### src/rtl/flags_pkg.sv
// Shared definitions for the FLAGS controller: bit positions, software op
// encodings and the sequencing FSM states.
package flags_pkg;

  localparam int Z_B  = 0;
  localparam int N_B  = 1;
  localparam int C_B  = 2;
  localparam int V_B  = 3;
  localparam int IE_B = 4;

  localparam logic [15:0] RESERVED_MASK = 16'hFFE0;

  localparam logic [1:0] OP_SET  = 2'b00;
  localparam logic [1:0] OP_CLR  = 2'b01;
  localparam logic [1:0] OP_LOAD = 2'b10;
  localparam logic [1:0] OP_TGL  = 2'b11;

  typedef enum logic [1:0] {
    IDLE,
    SAVE_CLR,
    RESTORE_LD
  } state_e;

endpackage

### src/rtl/flags_stack.sv
// LIFO shadow stack holding saved FLAGS values so interrupt entries can nest.
// Entry contents are left unreset; only the pointer returns to empty.
module flags_stack
  import flags_pkg::*;
#(
  parameter int WIDTH = 16,
  parameter int DEPTH = 4
) (
  input  logic             clk,
  input  logic             rst_b,
  input  logic             push,
  input  logic             pop,
  input  logic [WIDTH-1:0] din,
  output logic [WIDTH-1:0] top,
  output logic             full,
  output logic             empty
);

  localparam int AW = $clog2(DEPTH);
  localparam int PW = AW + 1;

  logic [WIDTH-1:0] mem_q [DEPTH];
  logic [PW-1:0]    ptr_q;
  logic [PW-1:0]    ptr_d;
  logic [PW-1:0]    ptr_m1;
  logic             do_push;
  logic             do_pop;

  assign full    = (ptr_q == PW'(DEPTH));
  assign empty   = (ptr_q == '0);
  assign do_push = push && !full;
  assign do_pop  = pop && !empty && !push;
  assign ptr_m1  = ptr_q - PW'(1);
  assign top     = mem_q[ptr_m1[AW-1:0]];

  always_comb begin
    ptr_d = ptr_q;
    if (do_push) begin
      ptr_d = ptr_q + PW'(1);
    end else if (do_pop) begin
      ptr_d = ptr_m1;
    end
  end

  always_ff @(posedge clk) begin
    if (!rst_b) begin
      ptr_q <= '0;
    end else begin
      ptr_q <= ptr_d;
    end
  end

  always_ff @(posedge clk) begin
    if (do_push) begin
      mem_q[ptr_q[AW-1:0]] <= din;
    end
  end

endmodule

### src/rtl/flags_ctrl.sv
// Owns the architectural FLAGS register and arbitrates ALU, software and
// interrupt save/restore updates (restore > save > software > ALU).
module flags_ctrl
  import flags_pkg::*;
#(
  parameter int FLAG_W      = 16,
  parameter int STACK_DEPTH = 4
) (
  input  logic              clk,
  input  logic              rst_b,
  input  logic              alu_req,
  input  logic [3:0]        alu_flags,
  input  logic [3:0]        alu_mask,
  output logic              alu_gnt,
  input  logic              sw_req,
  input  logic [1:0]        sw_op,
  input  logic [FLAG_W-1:0] sw_mask,
  input  logic [FLAG_W-1:0] sw_data,
  output logic              sw_gnt,
  input  logic              irq_save,
  input  logic              irq_restore,
  output logic              irq_done,
  output logic [FLAG_W-1:0] flags,
  output logic              stk_full,
  output logic              stk_empty,
  output logic              err
);

  // Only Z, N, C, V and IE exist; everything above reads as zero.
  localparam logic [FLAG_W-1:0] KEEP_MASK = FLAG_W'({(IE_B + 1){1'b1}});

  state_e            state_q, state_d;
  logic [FLAG_W-1:0] flags_q, flags_d;
  logic              flags_en;
  logic              err_q, err_d;
  logic              done_q, done_d;
  logic              push, pop;
  logic [FLAG_W-1:0] stk_top;
  logic              alu_gnt_c, sw_gnt_c;

  flags_stack #(
    .WIDTH (FLAG_W),
    .DEPTH (STACK_DEPTH)
  ) u_stack (
    .clk   (clk),
    .rst_b (rst_b),
    .push  (push),
    .pop   (pop),
    .din   (flags_q),
    .top   (stk_top),
    .full  (stk_full),
    .empty (stk_empty)
  );

  always_comb begin
    state_d   = state_q;
    flags_d   = flags_q;
    flags_en  = 1'b0;
    err_d     = err_q;
    done_d    = 1'b0;
    push      = 1'b0;
    pop       = 1'b0;
    alu_gnt_c = 1'b0;
    sw_gnt_c  = 1'b0;
    case (state_q)
      IDLE: begin
        if (irq_restore) begin
          if (stk_empty) begin
            err_d  = 1'b1;
            done_d = 1'b1;
          end else begin
            state_d = RESTORE_LD;
          end
        end else if (irq_save) begin
          // A save on a full stack still drops IE so the handler runs masked.
          if (stk_full) begin
            err_d = 1'b1;
          end else begin
            push = 1'b1;
          end
          state_d = SAVE_CLR;
        end else if (sw_req) begin
          sw_gnt_c = 1'b1;
          flags_en = 1'b1;
          case (sw_op)
            OP_SET:  flags_d = flags_q | sw_mask;
            OP_CLR:  flags_d = flags_q & ~sw_mask;
            OP_LOAD: flags_d = (flags_q & ~sw_mask) | (sw_data & sw_mask);
            OP_TGL:  flags_d = flags_q ^ sw_mask;
            default: flags_d = flags_q;
          endcase
        end else if (alu_req) begin
          alu_gnt_c = 1'b1;
          flags_en  = 1'b1;
          flags_d[V_B:Z_B] = (flags_q[V_B:Z_B] & ~alu_mask) | (alu_flags & alu_mask);
        end
      end
      SAVE_CLR: begin
        flags_d[IE_B] = 1'b0;
        flags_en      = 1'b1;
        done_d        = 1'b1;
        state_d       = IDLE;
      end
      RESTORE_LD: begin
        flags_d  = stk_top;
        flags_en = 1'b1;
        pop      = 1'b1;
        done_d   = 1'b1;
        state_d  = IDLE;
      end
      default: state_d = IDLE;
    endcase
    flags_d = flags_d & KEEP_MASK;
  end

  always_ff @(posedge clk) begin
    if (!rst_b) begin
      state_q <= IDLE;
      flags_q <= '0;
      err_q   <= 1'b0;
      done_q  <= 1'b0;
    end else begin
      state_q <= state_d;
      err_q   <= err_d;
      done_q  <= done_d;
      if (flags_en) begin
        flags_q <= flags_d;
      end
    end
  end

  assign alu_gnt  = alu_gnt_c && rst_b;
  assign sw_gnt   = sw_gnt_c && rst_b;
  assign irq_done = done_q;
  assign flags    = flags_q;
  assign err      = err_q;

endmodule

### config.mk
export PLATFORM = asap7
export DESIGN_NAME = flags_ctrl
export DESIGN_NICKNAME = d
export VERILOG_FILES = /design/src/rtl/flags_pkg.sv /design/src/rtl/flags_stack.sv /design/src/rtl/flags_ctrl.sv
export SDC_FILE = /design/constraint.sdc
export NUM_CORES = 1
export LEC_CHECK = 0
export ABC_AREA = 1
export ABC_CLOCK_PERIOD_IN_PS = 240
export BUFFER_PORTS_ARGS = -buffer_cell BUFx2_ASAP7_75t_R
export CELL_PAD_IN_SITES_DETAIL_PLACEMENT = 2
export CELL_PAD_IN_SITES_GLOBAL_PLACEMENT = 2
export CORE_AREA = 2 2 15.5 10.3
export CORNER = TC
export CTS_BUF_LIST = BUFx4_ASAP7_75t_R BUFx8_ASAP7_75t_R
export DETAILED_ROUTE_END_ITERATION = 8
export DIE_AREA = 0 0 17.5 12.3
export HOLD_SLACK_MARGIN = 2.0
export PLACE_DENSITY = 0.75
export SLEW_MARGIN = 20
export SYNTH_ARGS = -nofsm -noshare
export SYNTH_HDL_FRONTEND = slang
export SYNTH_SLANG_ARGS = --single-unit
### constraint.sdc
# times in ps, capacitances in fF
create_clock -name clk -period 240 [get_ports clk]
set_clock_uncertainty 10 [all_clocks]
set_input_delay 12 -clock clk [delete_from_list [all_inputs] [get_ports clk]]
set_output_delay 12 -clock clk [all_outputs]
set_load 1 [all_outputs]
### asap7_excerpts/config.mk
# From asap7/config.mk (excerpt)
# The design's config.mk overrides what is set with ?=.
export DONT_USE_CELLS          = *x1p*_ASAP7* *xp*_ASAP7*
export DONT_USE_CELLS          += SDF* ICG*
export PLACE_DENSITY ?= 0.60
export MIN_ROUTING_LAYER       ?= M2
export MIN_CLK_ROUTING_LAYER   ?= M4
export MAX_ROUTING_LAYER       ?= M7
### asap7_excerpts/tech.lef
# From asap7/lef/asap7_tech_1x_201209.lef (excerpt)
LAYER M1
  TYPE ROUTING ;
  DIRECTION VERTICAL ;
  PITCH 0.036 ;
  WIDTH 0.018 ;
END M1
LAYER M2
  TYPE ROUTING ;
  DIRECTION HORIZONTAL ;
  WIDTH 0.018 ;
  PITCH 0.045 0.036 ;
END M2
LAYER M3
  TYPE ROUTING ;
  DIRECTION VERTICAL ;
  PITCH 0.036 ;
  WIDTH 0.018 ;
END M3
LAYER M4
  TYPE ROUTING ;
  DIRECTION HORIZONTAL ;
  PITCH 0.048 ;
  WIDTH 0.024 ;
END M4
LAYER M5
  TYPE ROUTING ;
  DIRECTION VERTICAL ;
  PITCH 0.048 ;
  WIDTH 0.024 ;
END M5
LAYER M6
  TYPE ROUTING ;
  DIRECTION HORIZONTAL ;
  PITCH 0.064 ;
  WIDTH 0.032 ;
END M6
LAYER M7
  TYPE ROUTING ;
  DIRECTION VERTICAL ;
  PITCH 0.064 ;
  WIDTH 0.032 ;
  TYPE ROUTING ;
  DIRECTION VERTICAL ;
END M7
# From asap7/lef/asap7sc7p5t_28_R_1x_220121a.lef (excerpt)
SITE asap7sc7p5t
  CLASS CORE ;
  SIZE 0.054 BY 0.270 ;
END asap7sc7p5t
### asap7_excerpts/setRC.tcl
# From asap7/setRC.tcl (excerpt)
# kohm/um and fF/um, for estimates until the routed wires are extracted.
set_layer_rc -layer M2 -resistance 4.62311E-02 -capacitance 1.84542E-01
set_layer_rc -layer M3 -resistance 3.63251E-02 -capacitance 1.53955E-01
set_layer_rc -layer M4 -resistance 2.03083E-02 -capacitance 1.89434E-01
set_layer_rc -layer M5 -resistance 1.93005E-02 -capacitance 1.71593E-01
set_layer_rc -layer M6 -resistance 1.18619E-02 -capacitance 1.76146E-01
set_layer_rc -layer M7 -resistance 1.25311E-02 -capacitance 1.47030E-01
set_wire_rc -signal -resistance 3.23151E-02 -capacitance 1.73323E-01
set_wire_rc -clock -resistance 5.13971E-02 -capacitance 1.44549E-01
### asap7_excerpts/cells.lib
/* Excerpt of the cell library that the flow read, with its values unchanged. Cells: for some kinds
   of gate, the type with the most instances after synthesis. Some cells of the worst setup path
   after synthesis are included. Some of that path's arcs have their delay table, in full. Units and
   nominal conditions, the same in each file, are given once. Other cells, attributes and tables are
   omitted. */
/* asap7/lib/NLDM/asap7sc7p5t_AO_RVT_TT_nldm_211120.lib.gz */
library (asap7sc7p5t_AO_RVT_TT_nldm_211120) {
  delay_model : table_lookup;
  capacitive_load_unit (1,ff);
  leakage_power_unit : "1pW";
  time_unit : "1ps";
  voltage_unit : "1V";
  nom_temperature : 25;
  nom_voltage : 0.7;
  operating_conditions (PVT_0P7V_25C) {
    process : 1;
    temperature : 25;
    voltage : 0.7;
  }
  cell (AOI21x1_ASAP7_75t_R) {
    area : 0.11664;
    leakage_power () {
      value : 126.959;
    }
    pin (Y) {
      direction : output;
      function : "(!A1 * !B) + (!A2 * !B)";
    }
    pin (A1) {
      direction : input;
      capacitance : 1.11252;
      rise_capacitance : 1.09883;
      fall_capacitance : 1.11252;
    }
    pin (A2) {
      direction : input;
      capacitance : 0.963289;
      rise_capacitance : 0.963289;
      fall_capacitance : 0.962465;
    }
    pin (B) {
      direction : input;
      capacitance : 1.13437;
      rise_capacitance : 1.13437;
      fall_capacitance : 1.1324;
    }
  }
}
/* asap7/lib/NLDM/asap7sc7p5t_INVBUF_RVT_TT_nldm_220122.lib.gz */
library (asap7sc7p5t_INVBUF_RVT_TT_nldm_211120) {
  lu_table_template (delay_template_7x7_x1) {
    variable_1 : input_net_transition;
    variable_2 : total_output_net_capacitance;
  }
  cell (INVx1_ASAP7_75t_R) {
    area : 0.04374;
    leakage_power () {
      value : 51.1588;
    }
    pin (Y) {
      direction : output;
      function : "!A";
    }
    pin (A) {
      direction : input;
      capacitance : 0.619928;
      rise_capacitance : 0.619928;
      fall_capacitance : 0.619647;
    }
  }
  cell (INVx2_ASAP7_75t_R) {
    area : 0.05832;
    pin (Y) {
      direction : output;
      function : "!A";
      timing () {
        related_pin : "A";
        timing_sense : negative_unate;
        timing_type : combinational;
        cell_rise (delay_template_7x7_x1) {
          index_1 ("5, 10, 20, 40, 80, 160, 320");
          index_2 ("1.44, 2.88, 5.76, 11.52, 23.04, 46.08, 92.16");
          values ( \
            "6.49347, 9.41474, 15.2047, 26.5584, 49.3146, 94.8683, 185.85", \
            "8.27935, 11.1874, 16.9408, 28.3718, 51.0889, 96.5722, 187.521", \
            "11.0707, 14.8192, 20.7805, 32.1129, 54.7735, 100.292, 191.147", \
            "14.8689, 20.0835, 27.8112, 39.6002, 62.1793, 107.58, 198.812", \
            "20.0249, 27.2426, 38.1003, 53.869, 77.4781, 122.866, 213.88", \
            "27.0267, 36.9854, 52.263, 74.0819, 105.708, 153.744, 243.782", \
            "36.7686, 50.5268, 71.2707, 101.886, 145.512, 209.626, 305.512" \
          );
        }
      }
    }
    pin (A) {
      direction : input;
      capacitance : 1.19281;
      rise_capacitance : 1.19281;
      fall_capacitance : 1.19161;
    }
  }
}
/* asap7/lib/NLDM/asap7sc7p5t_OA_RVT_TT_nldm_211120.lib.gz */
library (asap7sc7p5t_OA_RVT_TT_nldm_211120) {
  cell (OAI21x1_ASAP7_75t_R) {
    area : 0.11664;
    leakage_power () {
      value : 140.085;
    }
    pin (Y) {
      direction : output;
      function : "(!A1 * !A2) + (!B)";
    }
    pin (A1) {
      direction : input;
      capacitance : 1.1124;
      rise_capacitance : 1.1124;
      fall_capacitance : 1.09705;
    }
    pin (A2) {
      direction : input;
      capacitance : 0.952497;
      rise_capacitance : 0.952497;
      fall_capacitance : 0.952422;
    }
    pin (B) {
      direction : input;
      capacitance : 1.25069;
      rise_capacitance : 1.24855;
      fall_capacitance : 1.25069;
    }
  }
}
/* asap7/lib/NLDM/asap7sc7p5t_SEQ_RVT_TT_nldm_220123.lib */
library (asap7sc7p5t_SEQ_RVT_TT_nldm_220123) {
  cell (DFFHQNx1_ASAP7_75t_R) {
    area : 0.2916;
    leakage_power () {
      value : 229.737;
    }
    pin (QN) {
      direction : output;
      function : "IQN";
    }
    pin (CLK) {
      direction : input;
      capacitance : 0.474736;
      rise_capacitance : 0.474467;
      fall_capacitance : 0.474736;
    }
    pin (D) {
      direction : input;
      capacitance : 0.558822;
      rise_capacitance : 0.558822;
      fall_capacitance : 0.555706;
    }
    ff (IQN,IQNN) {
      clocked_on : "CLK";
      next_state : "!D";
    }
  }
}
/* asap7/lib/NLDM/asap7sc7p5t_SIMPLE_RVT_TT_nldm_211120.lib.gz */
library (asap7sc7p5t_SIMPLE_RVT_TT_nldm_211120) {
  lu_table_template (delay_template_7x7_x1) {
    variable_1 : input_net_transition;
    variable_2 : total_output_net_capacitance;
  }
  cell (AND2x2_ASAP7_75t_R) {
    area : 0.08748;
    pin (Y) {
      direction : output;
      function : "(A * B)";
      timing () {
        related_pin : "A";
        timing_sense : positive_unate;
        timing_type : combinational;
        cell_rise (delay_template_7x7_x1) {
          index_1 ("5, 10, 20, 40, 80, 160, 320");
          index_2 ("1.44, 2.88, 5.76, 11.52, 23.04, 46.08, 92.16");
          values ( \
            "19.6216, 23.2398, 29.5261, 41.2692, 64.2117, 109.877, 201.055", \
            "20.8447, 24.452, 30.7625, 42.4974, 65.4453, 111.108, 202.296", \
            "23.1758, 26.7769, 33.0713, 44.8158, 67.7661, 113.436, 204.627", \
            "27.0086, 30.6699, 37.0588, 48.8393, 71.7961, 117.465, 208.665", \
            "32.5151, 36.3332, 42.7729, 54.6231, 77.6868, 123.309, 214.527", \
            "39.8193, 43.8073, 50.371, 62.3047, 85.3801, 131.204, 222.435", \
            "48.5292, 52.9211, 59.8554, 71.9447, 95.0165, 140.764, 232.079" \
          );
        }
      }
    }
    pin (A) {
      direction : input;
      capacitance : 0.483326;
      rise_capacitance : 0.483326;
      fall_capacitance : 0.470103;
    }
    pin (B) {
      direction : input;
      capacitance : 0.526322;
      rise_capacitance : 0.526025;
      fall_capacitance : 0.526322;
    }
  }
  cell (NOR2x1_ASAP7_75t_R) {
    area : 0.08748;
    leakage_power () {
      value : 82.0628;
    }
    pin (Y) {
      direction : output;
      function : "(!A * !B)";
    }
    pin (A) {
      direction : input;
      capacitance : 1.00136;
      rise_capacitance : 0.963743;
      fall_capacitance : 1.00136;
    }
    pin (B) {
      direction : input;
      capacitance : 1.01718;
      rise_capacitance : 1.01718;
      fall_capacitance : 1.01471;
    }
  }
  cell (NOR2x2_ASAP7_75t_R) {
    area : 0.1458;
    pin (Y) {
      direction : output;
      function : "(!A * !B)";
      timing () {
        related_pin : "B";
        timing_sense : negative_unate;
        timing_type : combinational;
        cell_fall (delay_template_7x7_x1) {
          index_1 ("5, 10, 20, 40, 80, 160, 320");
          index_2 ("1.44, 2.88, 5.76, 11.52, 23.04, 46.08, 92.16");
          values ( \
            "7.57852, 10.0167, 14.8267, 24.2517, 43.0262, 80.4816, 155.398", \
            "9.17407, 11.6296, 16.5004, 25.9813, 44.7766, 82.1907, 157.094", \
            "11.8038, 14.945, 20.0166, 29.4381, 48.2054, 85.619, 160.568", \
            "15.4181, 19.7415, 26.3428, 36.6075, 55.2911, 92.6431, 167.442", \
            "20.3562, 26.1443, 35.2838, 48.8873, 69.9344, 107.437, 181.927", \
            "27.1927, 35.0518, 47.4939, 66.1956, 94.2054, 136.107, 210.979", \
            "36.7279, 47.3142, 63.9741, 89.743, 127.333, 184.934, 269.099" \
          );
        }
      }
    }
    pin (A) {
      direction : input;
      capacitance : 1.93079;
      rise_capacitance : 1.86264;
      fall_capacitance : 1.93079;
    }
    pin (B) {
      direction : input;
      capacitance : 2.05083;
      rise_capacitance : 2.05083;
      fall_capacitance : 2.04352;
    }
  }
}
# The excerpt's cells in the synthesized netlist
[synth_cells_by_type]
columns = ["cell_type", "count", "total_area_um2"]
rows = [
  ["NOR2x1", 47, 4.112],
  ["DFFHQNx1", 32, 9.331],
  ["AOI21x1", 26, 3.033],
  ["INVx1", 25, 1.094],
  ["OAI21x1", 20, 2.333],
  ["AND2x2", 9, 0.787],
  ["NOR2x2", 5, 0.729],
  ["INVx2", 3, 0.175],
  ["types not in the excerpt (22)", 99, 10.396],
  ["total", 266, 31.989],
]

# Cell delays on the worst setup path before layout
# No wires, ideal clock.
[synth_path_start]
path_kind = "register to register"
launch_clk_at_ps = 0.0
[synth_arcs]
columns = ["cell_type", "pins", "edge_in_out", "in_slew_ps", "fanout", "load_fF", "arc_delay_ps", "out_arrival_ps"]
rows = [
  ["DFFHQNx1", "CLK -> QN", "rise -> fall", 0.0, 4, 5.69, 69.3, 69.3],
  ["INVx2", "A -> Y", "fall -> rise", 52.7, 2, 3.04, 22.8, 92.2],
  ["NOR2x2", "B -> Y", "rise -> fall", 26.3, 10, 13.37, 34.7, 126.9],
  ["INVx4", "A -> Y", "fall -> rise", 56.3, 9, 9.42, 28.9, 155.7],
  ["AND2x2", "A -> Y", "rise -> rise", 34.0, 4, 3.81, 31.6, 187.3],
  ["OAI21x1", "A2 -> Y", "rise -> fall", 22.9, 1, 1.11, 12.9, 200.2],
  ["AOI21x1", "A1 -> Y", "fall -> rise", 20.7, 1, 0.56, 12.5, 212.6],
]
[synth_path_end]
arrival_time_ps = 212.6
required_time_ps = 209.6
path_slack_ps = -3.0

==> out/results.tsv <==
metric	value	unit
status	finished, violations left	
violated checks	setup timing	
Syn Std Cell Area	32.0	µm²
Reg-to-Reg Start	state_q[0]	
RD Place Congestion	0.513	
total grt overflow	0	
switching power	184	µW
Syn. warnings	1	
Tmin final	246	ps
fin nets	400	
reg2reg path depth	8	
drc violations	0	
async set-reset flop share out of synthesis	0	%
Worst Path Arrival	280	ps
clock share of power	20.4	%
sequential-to-total area share from yosys stat	29.2	%
worst slew pin tran	63.3	ps
Cell Chain, Critical Path	NAND2x2 -> BUFx3 -> NOR2x2 -> BUFx6f -> AND3x4 -> BUFx6f -> NOR2x1 -> AO21x2	
combinational power share	34.9	%
largest net degree at the start of global routing	12	
via density per instance	5.98	
area leader, netlist	DFFHQNx1	
GRT Resource Usage Total	4.75	%
Netlist cell types	30	
drt first pass iters	2	
crit-path max FO	5	
max_slew headroom	80.2	%
Setup crit end	u_stack.mem_q[1][3]	
critical path data required time	274	ps
Yosys reg bits	32	
Slowest-stage cell, CP	DFFHQNx2	
most used cell along the critical path	BUFx6f	
Startpoint Class	flop	
switch share	33.8	%
synthesized netlist cell count	266	
Die W	17.5	µm
DP Area	37.1	µm²
post-synthesis area per instance	0.120	µm²
Clock Latency Late Sink	56	ps
via count	2469	
Final WS setup	-6.28	ps
fin crit share	103	%
Reg clk slew, reported paths	22	ps
f_max	4060	MHz
RSZ-0062 raised after global routing	yes	
number of global-route vias before repair	2502	
Internal Power	360	µW
worst vdd ir	0.00263	V
worst flop-to-flop path endpoint	u_stack.mem_q[1][3]	
CTS tree	done	
ant diodes	0	
Slew Viols, Final	0	
Setup crit end kind	flop	
most common cell in the netlist	NOR2x1	
HPWL Detailed	644	µm
synth cell count leaders	NOR2x1 (47), DFFHQNx1 (32), AOI21x1 (26), INVx1 (25)	
Setup CP Type	flop to flop	
Ports	70	
die area	215	µm²
CP Launch Point	state_q[0]	
H-tree depth	2	
R2R Setup Slk	-6	ps
Max Root-Sink Buffers	2	
TritonCTS buffer count	5	
row count	30	
first-pass GRT wire length	1.29	mm
design area	41.7	µm²
Synth top area share	29.2	%
CTS root buf	BUFx4	
Avg WL per Cell	2.06	µm
Post-DRT Antenna Nets	0	
P_leak	36.8	nW
slowest stage delay, CP	72	ps
hold crit path type	input pin to flop	
WHS	3.97	ps
starting DRC count in detailed routing	19	
ranking of synthesized cells by area	DFFHQNx1 (29%), NOR2x1 (13%), AOI21x1 (9.5%), OAI21x1 (7.3%), NOR3x1 (6.5%)	
clk sinks	32	
Starting Density	29.4	%
Seq pwr share	44.7	%
Final Hold Fails	0	
Area Growth Syn to Fin	30.2	%
Power Density	13100	nW/µm²
Setup Viol. Count Final	13	
Top FF cell, synth	DFFHQNx1	
final WL	852	µm
die span in y	12.3	µm
core area	109	µm²
share of layout cells above drive strength 1	39.9	%
input/output buffers	36	
Max-Cap Viols	0	
-- power groups by stage --
stage	combinational [mW]	clock [mW]	sequential, mW
after floorplan	0.138	0	0.246
final	0.190	0.111	0.243
after global routing	0.200	0.118	0.246
after detailed placement	0.167	0	0.250
after CTS	0.186	0.113	0.243
after global placement	0.165	0	0.249
-- routing by layer --
layer | routed length (µm) | vias to the layer above | track usage [%]
M7 | 0 | - | 0
M3 | 372 | 84 | 8.93
M1 | - | 1006 | -
M4 | 55 | 34 | 1.92
M5 | 27 | 0 | 1.08
M6 | 0 | 0 | 0
M2 | 396 | 1345 | 11.1
-- sequential cells by signal, summed over array words and instances, names as in the netlist --
signal / flops
err: 1
u_stack.ptr_q: 3
state_q: 2
irq_done: 1
flags: 5
u_stack.mem_q: 20
-- worst max-delay path: cells and delay by family, from the launching register on --
kind	cells	cell delay [ps]
and+or+nand+nor	4	68
DFF	1	72
buffers and inverters	3	65
AOI/OAI and AO/OA	1	17
-- worst min-delay path by stage --
stage	to	cells after the start	start	slack, ps
3_5_place_dp	irq_done	2	rst_b	29
6_report	flags[4]	6	sw_data[4]	4
2_1_floorplan	irq_done	1	rst_b	5
4_1_cts	u_stack.ptr_q[2]	5	rst_b	4
3_3_place_gp	irq_done	2	rst_b	28
5_1_grt	u_stack.ptr_q[2]	5	rst_b	4
-- metrics by stage --
stage / util, % / std cells / worst slack, ps / TNS [ps] / total power, mW
after global routing: 38.2 / 413 / -11.7 / -155 / 0.564
final: 38.2 / 413 / -6.28 / -52.0 / 0.544
after CTS: 37.5 / 410 / -3.66 / -14.4 / 0.542
after detailed placement: 34.0 / 373 / -5.24 / -70.1 / 0.417
after global placement: 34.0 / 373 / -3.06 / -17.3 / 0.414
after floorplan: - / 276 / 0.397 / 0 / 0.384
-- area by class of cell --
type / instances / area (µm²)
repair buffers: 88 / 7.51
clock inverters: 2 / 0.117
well taps: 60 / 1.75
multi-input cells: 182 / 20.1
inverters: 32 / 1.66
fillers: 691 / 67.3
clock buffers: 6 / 0.685
flip-flops and latches: 32 / 9.36
tie cells: 11 / 0.481
-- cell usage in the layout (no fill, tap or decap), types with 2 or more instances in the layout --
master,Yosys,layout
AO21x1,20,20
INVx1,25,25
NOR3x2,0,2
AO21x2,5,5
INVx4,3,3
NAND2x2,4,5
DFFHQNx2,0,2
INVx2,3,3
AND3x1,4,3
TIELOx1,1,11
BUFx6f,3,9
NOR2x1,47,43
INVx3,1,2
DFFHQNx1,32,30
NOR2x2,5,10
OAI21x1,20,20
NAND2x1,16,15
BUFx4,0,5
AOI21x1,26,26
AND2x2,9,8
OR3x1,5,5
BUFx2,14,49
NOR3x1,13,11
BUFx3,1,30
-- logic make-up (layout without fill, tap and decap cells) --
| logic type | after synthesis | in the layout | synth area share, % |
|---|---|---|---|
| AND/OR/NAND/NOR | 106 | 107 | 33.9 |
| AO/OA/AOI/OAI | 75 | 75 | 25.8 |
| other | 1 | 11 | 0.137 |
| buffers and inverters | 52 | 128 | 11.0 |
| flip-flops | 32 | 32 | 29.2 |
-- repair_timing --
action	4_1_cts	5_1_grt
pin swaps	6	13
gates cloned	1	2
resized for setup	12	12
hold endpoints to repair	10	0
setup endpoints to repair	24	29
setup buffers	13	1
hold buffers	15	0
(Power assumes the default switching activity.)
